**src/rtl/of_key_builder.sv**
```systemverilog
// Per-port flow key builder: parses an Ethernet/IPv4 header, builds the
// 116-bit lookup key, runs the req/ack lookup handshake and reports a decision.
module of_key_builder #(
  parameter logic [3:0] INGRESS_PORT = 4'h1,
  parameter logic [7:0] TIMEOUT      = 8'd32
) (
  input  logic         sys_clk,
  input  logic         sys_rst,
  input  logic         rx_dv,
  input  logic [7:0]   rx_data,
  output logic         of_lookup_req,
  output logic [115:0] of_lookup_data,
  input  logic         of_lookup_ack,
  input  logic         of_lookup_err,
  input  logic [3:0]   of_lookup_fwd_port,
  output logic         res_valid,
  output logic [3:0]   res_fwd_port,
  output logic         res_drop,
  output logic         res_timeout,
  output logic [15:0]  drop_cnt
);

  localparam logic [1:0] S_IDLE  = 2'd0;
  localparam logic [1:0] S_PARSE = 2'd1;
  localparam logic [1:0] S_REQ   = 2'd2;
  localparam logic [1:0] S_SKIP  = 2'd3;

  logic [1:0] state;
  logic [5:0] byte_cnt;
  logic [7:0] tmo_cnt;
  logic [7:0] tmo_nxt;
  logic       rx_dv_q;
  logic       hdr_bad;

  assign tmo_nxt = tmo_cnt + 8'd1;

  // Only the ethertype and IP version are qualified; everything else is taken as-is.
  assign hdr_bad = ((byte_cnt == 6'd12) && (rx_data != 8'h08)) ||
                   ((byte_cnt == 6'd13) && (rx_data != 8'h00)) ||
                   ((byte_cnt == 6'd14) && (rx_data[7:4] != 4'h4));

  always_ff @(posedge sys_clk or posedge sys_rst) begin
    if (sys_rst) begin
      state          <= S_IDLE;
      byte_cnt       <= 6'd0;
      tmo_cnt        <= 8'd0;
      rx_dv_q        <= 1'b0;
      of_lookup_req  <= 1'b0;
      of_lookup_data <= '0;
      res_valid      <= 1'b0;
      res_fwd_port   <= 4'd0;
      res_drop       <= 1'b0;
      res_timeout    <= 1'b0;
      drop_cnt       <= 16'd0;
    end else begin
      rx_dv_q                  <= rx_dv;
      res_valid                <= 1'b0;
      res_fwd_port             <= 4'd0;
      res_drop                 <= 1'b0;
      res_timeout              <= 1'b0;
      of_lookup_data[115:112]  <= INGRESS_PORT;
      if (rx_dv && (byte_cnt != 6'd63)) byte_cnt <= byte_cnt + 6'd1;

      case (state)
        S_IDLE: begin
          tmo_cnt  <= 8'd0;
          // byte 0 (first dst MAC byte) is consumed here; it is not part of the key
          byte_cnt <= rx_dv ? 6'd1 : 6'd0;
          if (rx_dv) state <= S_PARSE;
        end

        S_PARSE: begin
          if (!rx_dv) begin
            res_valid <= 1'b1;
            res_drop  <= 1'b1;
            state     <= S_IDLE;
          end else begin
            if ((byte_cnt >= 6'd6) && (byte_cnt <= 6'd11))
              of_lookup_data[111:64] <= {of_lookup_data[103:64], rx_data};
            if ((byte_cnt >= 6'd26) && (byte_cnt <= 6'd29))
              of_lookup_data[63:32] <= {of_lookup_data[55:32], rx_data};
            if ((byte_cnt >= 6'd30) && (byte_cnt <= 6'd33))
              of_lookup_data[31:0] <= {of_lookup_data[23:0], rx_data};

            if (hdr_bad) begin
              res_valid <= 1'b1;
              res_drop  <= 1'b1;
              state     <= S_SKIP;
            end else if (byte_cnt == 6'd33) begin
              of_lookup_req <= 1'b1;
              tmo_cnt       <= 8'd0;
              state         <= S_REQ;
            end
          end
        end

        S_REQ: begin
          // a new frame arriving while the lookup is pending cannot be serviced
          if (rx_dv && !rx_dv_q && (drop_cnt != 16'hFFFF)) drop_cnt <= drop_cnt + 16'd1;
          tmo_cnt <= tmo_nxt;
          if (of_lookup_ack) begin
            of_lookup_req <= 1'b0;
            res_valid     <= 1'b1;
            res_drop      <= of_lookup_err;
            res_fwd_port  <= of_lookup_err ? 4'd0 : of_lookup_fwd_port;
            state         <= rx_dv ? S_SKIP : S_IDLE;
          end else if (tmo_nxt == TIMEOUT) begin
            of_lookup_req <= 1'b0;
            res_valid     <= 1'b1;
            res_drop      <= 1'b1;
            res_timeout   <= 1'b1;
            state         <= rx_dv ? S_SKIP : S_IDLE;
          end
        end

        S_SKIP: begin
          if (!rx_dv) state <= S_IDLE;
        end

        default: state <= S_IDLE;
      endcase
    end
  end

endmodule

```
**config.mk**
```make
export PLATFORM = ihp-sg13g2
export DESIGN_NAME = of_key_builder
export DESIGN_NICKNAME = d
export VERILOG_FILES = /design/src/rtl/of_key_builder.sv
export SDC_FILE = /design/constraint.sdc
export NUM_CORES = 1
export LEC_CHECK = 0
export BUFFER_PORTS_ARGS = -buffer_cell sg13g2_buf_2
export CAP_MARGIN = 10
export CORE_ASPECT_RATIO = 0.6
export CORE_MARGIN = 35
export CORE_UTILIZATION = 55
export CTS_BUF_LIST = sg13g2_buf_8
export CTS_CLUSTER_DIAMETER = 150
export CTS_CLUSTER_SIZE = 7
export DETAILED_ROUTE_END_ITERATION = 7
export GPL_ROUTABILITY_DRIVEN = 0
export PLACE_DENSITY_LB_ADDON = 0.1
export SLEW_MARGIN = 20
export SYNTH_ARGS = -nofsm -noshare
export SYNTH_HDL_FRONTEND = slang
export SYNTH_SLANG_ARGS = --single-unit
```
**constraint.sdc**
```tcl
create_clock -name sys_clk -period 4 [get_ports sys_clk]
set_input_delay 0.4 -clock sys_clk [delete_from_list [all_inputs] [get_ports sys_clk]]
set_output_delay 0.4 -clock sys_clk [all_outputs]
set_load 0.02 [all_outputs]
```
==> metrics.md, run 1 <==
| Metric | Value |
|---|---|
| Status | `finished with violations` |
| Failing checks | `fanout limit` |
| N_taps | `0` |
| I/O pins | `157` |
| Post-synthesis simple-gate area fraction | `9.09%` |
| Core Area | `20600 µm²` |
| CTS tree | `built` |
| Worst Min Path Start | `rx_dv` |
| Worst reg2reg path depth | `7` |
| Clock Latency Late Sink | `0.30 ns` |
| Reg2Reg Setup Slack | `2.30 ns` |
| Startpoint types | `flop` |
| Horiz. Die Dim | `258 µm` |
| Reg-to-reg critical path endpoint | `of_lookup_data[24]` |
| Post-synthesis cell count | `465` |
| Synth top area share | `64.6%` |
| FP Rows | `29` |
| # Post-CTS Setup Buffers | `0` |
| Post-synthesis compound-gate area fraction | `2.70%` |
| # hold bufs at CTS | `0` |
| Slew HR | `85.5%` |
| Max-fanout violation count | `1` |
| First-pass iteration count of the detailed router | `4` |
| Mux cell area share after synthesis | `18.5%` |
| Tcrit/Tclk final | `42.6%` |
| CP Data Arrival Time | `1.88 ns` |
| Final ANT Viol Nets | `0` |
| Crit end category | `flop` |
| F_max | `587 MHz` |
| Initial antenna violation count | `0` |
| Worst Tran Pin Value | `0.363 ns` |
| Largest net degree at the start of global routing | `17` |
| Pleak | `0.507 µW` |
| Vias | `4248` |
| Root Driver | `buf_8` |
| Share of cells above drive strength 1 | `30.4%` |
| Die ar. | `47200 µm²` |
| Post-synth top flop | `dfrbpq_1` |
| Post-Syn Area | `11700 µm²` |
| Synth warn | `1` |
| Hold depth | `1` |
| RSZ-0062 raised after global routing | `no` |
| Sequential cell area fraction in the yosys report | `64.6%` |
| Clock Pin Slew Worst Setup and Hold Paths | `0.03 ns` |
| Yosys cell types | `37` |
| Vias in the first global route | `4659` |
| Cts repair resizes | `0` |
| Routed vias/inst | `6.15` |
| CP Launch Point | `byte_cnt[2]` |
| Hold crit path type | `in -> reg` |
| Nets@finish | `704` |
| Clk sinks | `154` |
| Combinational family with the most area after synthesis | `multiplexers` |
| GRT Total Usage | `6.84%` |
| Synth area leader | `dfrbpq_1` |
| GRT overflow | `0` |
| Worst hold endpoint | `rx_dv_q` |
| Die span in y | `183 µm` |
| Initial drt markers | `246` |
| Critical setup path kind | `reg -> reg` |
| Worst Skew | `0.00644 ns` |
| N_diodes | `0` |
| Worst reg2reg startpoint | `byte_cnt[2]` |
| Avg Inst Size Synth | `25.1 µm²` |
| Mean routed wirelength per cell | `36.1 µm` |
| Final Hold Vio Count | `0` |
| Slew Viols, Final | `0` |
| Xor/xnor cell area share of the yosys netlist | `1.49%` |
| Synth Register Bits | `154` |
| First-pass GRT wire length | `36.5 mm` |
| Critical path fanouts, max | `8` |
| Critical Path RT | `4.17 ns` |
| Depth of the CTS H-tree | `5` |
| Number of max-cap violations | `0` |
| Power Dens Cells | `249 nW/µm²` |
| # DRC | `0` |
| Setup TNS Final | `0 ns` |
| Initial core utilization | `56.7%` |
| Fin Hold WS | `0.244 ns` |
| Post-DP HPWL | `19.6 mm` |
| IO Port Bufs | `153` |
| Peak supply drop | `0.00206 V` |
| Layout area overhead | `21.9%` |
| Final min period | `1.70 ns` |
| Clk buf depth | `3` |
| Final setup viols | `0` |
| TritonCTS buffer count | `49` |
| Synth area leaders | `dfrbpq_1 (65%), mux2_1 (18%), nor2_1 (1.4%), xnor2_1 (0.99%), nor3_1 (0.93%)` |
| DRT Wirelength | `24.9 mm` |
-- Yosys cell counts, types with 2 or more instances --
cell,n
xor2_1,4
and3_1,2
nand3_1,11
nor2_1,22
nand2_1,13
nand2b_1,9
and2_1,9
buf_8,4
buf_4,4
nor4_1,4
xnor2_1,8
a22oi_1,4
buf_1,11
nand3b_1,3
nand4_1,5
nor2b_2,2
dfrbpq_1,154
a21o_1,3
nor2b_1,7
and4_1,6
nor3_1,12
buf_2,10
a221oi_1,2
inv_1,5
o21ai_1,10
a21oi_1,11
mux2_1,119
nor4_2,2
-- metal layers --
layer | global-route usage [%] | vias to the layer above | routed length (µm)
Metal2 | 17.0 | 2023 | 13900
Metal4 | 0 | 0 | 86
Metal3 | 10.9 | 22 | 10900
Metal5 | 0 | - | 0
Metal1 | - | 2203 | -
-- sequential cells by signal, summed over array words and instances (netlist names) --
register	flops
tmo_cnt	8
res_valid	1
res_drop	1
of_lookup_req	1
res_timeout	1
byte_cnt	6
res_fwd_port	4
of_lookup_data	113
drop_cnt	16
rx_dv_q	1
state	2
-- layout make-up --
class | count | area, µm²
Timing Repair Buffer | 199 | 1720
Fill cell | 892 | 6340
Inverter | 6 | 34.5
Multi-Input combinational cell | 273 | 3710
Clock buffer | 49 | 1160
Clock inverter | 6 | 32.7
Tie cell | 4 | 29.0
Sequential cell | 154 | 7540
-- cells by family after synthesis --
group,Yosys count
mux,119
simple gates,111
compound gates,31
other cells,2
flops,154
xor+xnor,12
buf+inv,36
-- stage by stage --
stage / util, % / instance area (µm²) / instances / setup slack, ns / power (µW)
after floorplan: - / 11700 / 467 / 0.769 / 2180
after global placement: 63.4 / 13000 / 636 / 2.18 / 2190
after detailed placement: 63.4 / 13000 / 636 / 2.13 / 2190
after CTS: 69.2 / 14200 / 691 / 2.32 / 3550
after global routing: 69.2 / 14200 / 691 / 2.17 / 3620
final: 69.2 / 14200 / 691 / 2.30 / 3540
-- cell usage in the layout, fill, tap and decap left out, types with 11 or more instances in the layout --
cell type,netlist,layout
mux2_1,119,119
nor3_1,12,12
inv_1,5,11
a21oi_1,11,11
nand3_1,11,11
buf_2,10,153
buf_1,11,46
dfrbpq_1,154,154
nand2_1,13,13
buf_8,4,49
nor2_1,22,22
-- critical path: stages, from the launching register on --
cell and delay [ns]:
dfrbpq_1 0.21, buf_1 0.18, and4_1 0.23, nand2b_1 0.11
a21oi_2 0.18, buf_1 0.21, buf_1 0.25, mux2_1 0.21
-- worst max path at each step --
stage | cells past startpoint | to | slack (ns)
2_1_floorplan | 1 | byte_cnt[0] | 0.77
3_3_place_gp | 7 | of_lookup_data[58] | 2.18
3_5_place_dp | 7 | of_lookup_data[34] | 2.13
4_1_cts | 7 | of_lookup_data[25] | 2.32
5_1_grt | 6 | drop_cnt[9] | 2.17
6_report | 7 | of_lookup_data[24] | 2.30
-- power breakdown --
group          internal, µW  switching, µW
combinational          23.2           47.8
sequential             2100           7.39
clock                   899            464
total                  3020            519
Note: power is estimated with default switching activity, not from simulation.
==> run 2: changes to the inputs <==
Settings changed: CORE_UTILIZATION 55 to 50.
Clock period 4 ns to 1.55 ns, I/O delays scaled along.
==> run 2 against run 1 <==
Net effect: the run still ends with fanout limit unresolved; setup slack got worse by 2.1 ns; clock power grew to 2.6 times the previous value; total power grew to 2.6 times the previous value; utilization down 4.1 points; non-clock buffer count grew 25; cell count is 3.6% higher; clock skew barely moved; die area grew 6.7%.
==> metrics.md, run 2 (synthesis gave the netlist of run 1 again) <==
| Metric | Value |
|---|---|
| Metal2 WL | `14.1 mm (was 13.9 mm)` |
| Critical path fanouts, max | `8 (unchanged)` |
| Design area | `14500 µm² (was 14200 µm²)` |
| Power Dens Cells | `633 nW/µm² (was 249 nW/µm²)` |
| DRT Wirelength | `25.1 mm (was 24.9 mm)` |
| RSZ-0062 raised after global routing | `no (unchanged)` |
| Die ar. | `50300 µm² (was 47200 µm²)` |
| Placed Instance Area | `13200 µm² (was 13000 µm²)` |
| Initial core utilization | `52.3% (was 56.7%)` |
| First-pass iteration count of the detailed router | `4 (unchanged)` |
| Share of cells above drive strength 1 | `30.4% (about the same)` |
| Setup TNS Final | `0 ns (unchanged)` |
| Critical Path RT | `1.73 ns (was 4.17 ns)` |
| Slew HR | `86.9% (was 85.5%)` |
| Failing checks | `fanout limit (unchanged)` |
| Largest net degree at the start of global routing | `17 (unchanged)` |
| Tcrit/Tclk final | `90.2%` |
| CP Data Arrival Time | `1.58 ns (was 1.88 ns)` |
| FP Rows | `30 (was 29)` |
| Vias in the first global route | `4684 (was 4659)` |
| N_taps | `0 (unchanged)` |
| Startpoint types | `primary input (was flop)` |
| Cts repair resizes | `0 (unchanged)` |
| Clock Latency Late Sink | `0.30 ns (about the same)` |
| Core Area | `22300 µm² (was 20600 µm²)` |
| Initial antenna violation count | `0 (unchanged)` |
| Biggest register | `of_lookup_data (unchanged)` |
| Vias | `4312 (was 4248)` |
| Initial drt markers | `203 (was 246)` |
| Final Hold Vio Count | `0 (unchanged)` |
| Horiz. Die Dim | `267 µm (was 258 µm)` |
| F_max | `715 MHz` |
| Worst Tran Pin Value | `0.329 ns (was 0.363 ns)` |
| Flip-flop count of the largest register after layout | `113 (unchanged)` |
| Pleak | `0.597 µW (was 0.507 µW)` |
| Peak supply drop | `0.0132 V (was 0.00206 V)` |
| GRT Total Usage | `6.55% (was 6.84%)` |
| N_diodes | `0 (unchanged)` |
| Number of max-cap violations | `0 (unchanged)` |
| Wire length on Metal4 | `156 µm (was 86 µm)` |
| Clk sinks | `154 (unchanged)` |
| Final setup viols | `0 (unchanged)` |
| Final ANT Viol Nets | `0 (unchanged)` |
| Max-fanout violation count | `1 (unchanged)` |
| Most frequent cells in the layout | `buf_2 (158), dfrbpq_1 (154), mux2_1 (119) (was dfrbpq_1 (154), buf_2 (153), mux2_1 (119))` |
| CTS tree | `built (unchanged)` |
| Crit end category | `flop (unchanged)` |
| Mean routed wirelength per cell | `35.1 µm (was 36.1 µm)` |
| DR WL Metal3 | `10.8 mm (was 10.9 mm)` |
| GRT overflow | `0 (unchanged)` |
| Slew Viols, Final | `0 (unchanged)` |
| Root Driver | `buf_8 (unchanged)` |
| IO Port Bufs | `153 (unchanged)` |
| Nets@finish | `729 (was 704)` |
| Clock Pin Slew Worst Setup and Hold Paths | `0.03 ns (about the same)` |
| Layout area overhead | `24.3% (was 21.9%)` |
| Final min period | `1.40 ns` |
| Critical setup path kind | `in -> reg (was reg -> reg)` |
| I/O pins | `157 (unchanged)` |
| TritonCTS buffer count | `49 (unchanged)` |
| Clk buf depth | `3 (unchanged)` |
| Die span in y | `188 µm (was 183 µm)` |
| Commonest non-fill, non-tap cell in the layout | `buf_2 (was dfrbpq_1)` |
| Depth of the CTS H-tree | `5 (unchanged)` |
| Routed vias/inst | `6.02 (was 6.15)` |
| Largest regs | `of_lookup_data (113), drop_cnt (16), tmo_cnt (8) (unchanged)` |
| Hold crit path type | `in -> reg (unchanged)` |
| First-pass GRT wire length | `37.3 mm (was 36.5 mm)` |
| Status | `finished with violations (unchanged)` |
| Post-DP HPWL | `19.6 mm (about the same)` |
| # DRC | `0 (unchanged)` |
| Worst Skew | `0.00632 ns (was 0.00644 ns)` |
run 2: cell type report:
| class | instances | area [µm²] |
|---|---|---|
| clock buffer | 49 | 1160 |
| clock inverter | 6 | 32.7 |
| fill | 1024 | 7810 |
| inverter | 6 | 39.9 |
| multi-input combinational | 273 | 3710 |
| sequential | 154 | 7540 |
| tie | 4 | 29.0 |
| timing repair buffer | 224 | 2000 |
run 2: what timing repair did:
item                      CTS  global route
hold buffers                5             1
hold endpoints to repair    5             1
setup buffers               0             0
run 2: final timing paths:
check	start	endpoint	slack (ns)	cells past startpoint
worst max-delay path	rx_dv	of_lookup_data[105]	0.15	8
worst min-delay path	rx_data[4]	of_lookup_data[36]	0.1	2
worst max register to register	byte_cnt[2]	of_lookup_data[105]	0.18	7
worst min register to register	drop_cnt[13]	drop_cnt[13]	0.30	1
max in group asynchronous	sys_rst	of_lookup_data[60]	0.91	5
min in group asynchronous	sys_rst	of_lookup_data[71]	0.21	3
run 2: stage by stage:
| stage | utilization (%) | setup WS (ns) | instances | total power, µW | hold slack (ns) |
|---|---|---|---|---|---|
| 3_3_place_gp | 59.3 | 0.228 | 655 | 5670 | 0.281 |
| 3_5_place_dp | 59.3 | 0.182 | 655 | 5670 | 0.288 |
| 4_1_cts | 65.0 | 0.146 | 715 | 9200 | 0.000714 |
| 2_1_floorplan | - | 0.289 | 467 | 5590 | 0.187 |
| 5_1_grt | 65.0 | 0.00447 | 716 | 9410 | 0.0726 |
| 6_report | 65.0 | 0.151 | 716 | 9180 | 0.0957 |
run 2: power breakdown:
part	total [µW]	internal, µW	switching [µW]
Combinational	199	71.1	128
Sequential	5440	5410	21.0
Clock	3550	2320	1220
Total	9180	7810	1370
run 2: routing by layer:
metal / global-route usage, % / share of wire, %
Metal5: 0 / 0
Metal3: 10.5 / 43
Metal2: 16.2 / 56
Metal4: 0 / 0.62
run 2: critical path, cell delays in order:
cell and delay [ns]:
dlygate4sd3_1 0.34, buf_2 0.11, buf_1 0.18, nand4_1 0.14
buf_1 0.17, buf_2 0.16, buf_2 0.16, mux2_1 0.16
==> run 3: changes to the inputs <==
Settings changed: CORE_UTILIZATION 50 to 55.
Clock period 1.55 ns to 1.6 ns, I/O delays scaled along.
==> run 3 against run 2 <==
Net effect: the run still ends with fanout limit unresolved; wire length fell by 0.75%; via count barely moved; final area fell by 0.30%; die area fell by 6.3%; setup slack improved by 0.075 ns; sequential cell count did not move; sequential power fell by 3%; sequential share of layout area rose by 0.16 points; count of clock-buffer cells in the layout did not move; highest routed layer unchanged.
==> metrics.md, run 3 (synthesis gave the netlist of run 1 again) <==
| Metric | Value |
|---|---|
| Most frequent cells in the layout | `buf_2 (160), dfrbpq_1 (154), mux2_1 (119) (was buf_2 (158), dfrbpq_1 (154), mux2_1 (119))` |
| Reg-to-reg critical path endpoint | `of_lookup_data[71] (was of_lookup_data[105])` |
| Worst Skew | `0.00559 ns (was 0.00632 ns)` |
| CP Data Arrival Time | `1.55 ns (was 1.58 ns)` |
| Pleak | `0.493 µW (was 0.597 µW)` |
| F_max | `728 MHz` |
| Initial core utilization | `56.7% (was 52.3%)` |
| Hold depth | `2 (unchanged)` |
| Fin Hold WS | `0.0160 ns (was 0.0957 ns)` |
| Metal2 GRT Util | `17.2% (was 16.2%)` |
| GR Layer Usage Metal3 | `10.8% (was 10.5%)` |
| Clock Latency Late Sink | `0.30 ns (about the same)` |
| Flip-flop count of the largest register after layout | `113 (unchanged)` |
| Final Power | `8870 µW (was 9180 µW)` |
| Clk sinks | `154 (unchanged)` |
| Peak supply drop | `0.00491 V (was 0.0132 V)` |
| Horiz. Die Dim | `258 µm (was 267 µm)` |
| Failing checks | `fanout limit (unchanged)` |
| Critical path depth in cells | `8 (unchanged)` |
| First-pass GRT wire length | `36.4 mm (was 37.3 mm)` |
| CP most frequent cell | `buf_2 (unchanged)` |
| Setup TNS Final | `0 ns (unchanged)` |
| Nets@finish | `725 (was 729)` |
| CP top delay family | `buffers and inverters (unchanged)` |
| Slew HR | `87.5% (was 86.9%)` |
| CP Launch Point | `byte_cnt[3] (was rx_dv)` |
| CP Cell Sequence | `inv_2 -> nand3_1 -> o21ai_1 -> nand4_1 -> buf_2 -> buf_2 -> buf_1 -> mux2_1 (was dlygate4sd3_1 -> buf_2 -> buf_1 -> nand4_1 -> buf_1 -> buf_2 -> buf_2 -> mux2_1)` |
| N_diodes | `0 (unchanged)` |
| Worst reg2reg path depth | `8 (was 7)` |
| # hold bufs at CTS | `3 (was 5)` |
| Slew Viols, Final | `0 (unchanged)` |
| Final Hold Vio Count | `0 (unchanged)` |
| Metal4 usage | `0% (unchanged)` |
| Tcrit/Tclk final | `85.9%` |
| Critical Path RT | `1.78 ns (was 1.73 ns)` |
| FP Rows | `29 (was 30)` |
| GRT Total Usage | `6.85% (was 6.55%)` |
| GRT overflow | `0 (unchanged)` |
| IO Port Bufs | `153 (unchanged)` |
| Startpoint types | `flop (was primary input)` |
| I/O pins | `157 (unchanged)` |
| Largest net degree at the start of global routing | `17 (unchanged)` |
| DRT Wirelength | `24.9 mm (was 25.1 mm)` |
| Final setup viols | `0 (unchanged)` |
| Largest regs | `of_lookup_data (113), drop_cnt (16), tmo_cnt (8) (unchanged)` |
| GR peak layer | `Metal2 (unchanged)` |
| CP max-delay cell | `dfrbpq_1 (was dlygate4sd3_1)` |
| Post-Place Setup Slack | `0.235 ns (was 0.182 ns)` |
| Post-DP HPWL | `19.9 mm (was 19.6 mm)` |
| Share of cells above drive strength 1 | `30.9% (was 30.4%)` |
| N_taps | `0 (unchanged)` |
| Layout area overhead | `24.0% (was 24.3%)` |
| Commonest non-fill, non-tap cell in the layout | `buf_2 (unchanged)` |
| Crit end category | `flop (unchanged)` |
| Crit path largest cell delay | `0.23 ns (was 0.34 ns)` |
| Root Driver | `buf_8 (unchanged)` |
| Die ar. | `47200 µm² (was 50300 µm²)` |
| Number of max-cap violations | `0 (unchanged)` |
| Critical Path End | `of_lookup_data[71] (was of_lookup_data[105])` |
| Setup ws final | `0.226 ns (was 0.151 ns)` |
| Reg2Reg Setup Slack | `0.23 ns (was 0.18 ns)` |
| TritonCTS buffer count | `49 (unchanged)` |
| # DRC | `0 (unchanged)` |
| Die span in y | `183 µm (was 188 µm)` |
| Depth of the CTS H-tree | `5 (unchanged)` |
| Initial drt markers | `193 (was 203)` |
| Hold crit path type | `in -> reg (unchanged)` |
| Final min period | `1.37 ns` |
| Power Dens Cells | `613 nW/µm² (was 633 nW/µm²)` |
| Vias in the first global route | `4660 (was 4684)` |
| CTS tree | `built (unchanged)` |
| Worst reg2reg startpoint | `byte_cnt[3] (was byte_cnt[2])` |
| # Post-CTS Setup Buffers | `0 (unchanged)` |
| Critical path fanouts, max | `8 (unchanged)` |
| Routed vias/inst | `6.06 (was 6.02)` |
| RSZ-0062 raised after global routing | `no (unchanged)` |
| First-pass iteration count of the detailed router | `4 (unchanged)` |
| Vias | `4315 (was 4312)` |
| Status | `finished with violations (unchanged)` |
| Max-fanout violation count | `1 (unchanged)` |
| Critical setup path kind | `reg -> reg (was in -> reg)` |
| Worst path buffer plus inverter count | `4 (was 6)` |
| Mean routed wirelength per cell | `35.0 µm (was 35.1 µm)` |
| Worst Tran Pin Value | `0.314 ns (was 0.329 ns)` |
| Clock Pin Slew Worst Setup and Hold Paths | `0.03 ns (about the same)` |
| Core Area | `20600 µm² (was 22300 µm²)` |
| Final ANT Viol Nets | `0 (unchanged)` |
| Clk buf depth | `3 (unchanged)` |
| Initial antenna violation count | `0 (unchanged)` |
| Biggest register | `of_lookup_data (unchanged)` |
| Final Util | `70.3% (was 65.0%)` |
| Cts repair resizes | `0 (unchanged)` |
run 3: changes by cell type in the layout (fill, tap and decap cells not counted):
cell / change
dlygate4sd3_1: -2
buf_1: -4
buf_2: +2
run 3: routing by layer:
metal   share of wire [%]  wire length [µm]
Metal2                 56             14000
Metal5                  0                 0
Metal3                 43             10700
Metal4                1.2               306
run 3: per-stage QoR:
stage / std cells / instance area [µm²]
after floorplan: 467 / 11700
after global placement: 652 / 13200
after detailed placement: 653 / 13200
after CTS: 711 / 14500
after global routing: 712 / 14500
final: 712 / 14500
run 3: cell type report:
type                            instances  area (µm²)
Sequential cell                       154        7540
Fill cell                             886        6110
Multi-Input combinational cell        273        3710
Timing Repair Buffer                  220        1960
Clock buffer                           49        1160
Inverter                                6        39.9
Clock inverter                          6        32.7
Tie cell                                4        29.0
run 3: worst min path at each step:
stage,startpoint,endpoint,slack (ns)
after global routing,of_lookup_fwd_port[3],res_fwd_port[3],0.002
after floorplan,rx_dv,rx_dv_q,0.19
after global placement,drop_cnt[13],drop_cnt[13],0.29
after CTS,of_lookup_fwd_port[1],res_fwd_port[1],0.0008
after detailed placement,of_lookup_req,of_lookup_req,0.28
final,of_lookup_fwd_port[3],res_fwd_port[3],0.02
run 3: power breakdown:
group / internal (µW) / switching, µW
Sequential: 5250 / 20.3
Clock: 2250 / 1170
Combinational: 67.3 / 121
Total: 7560 / 1310
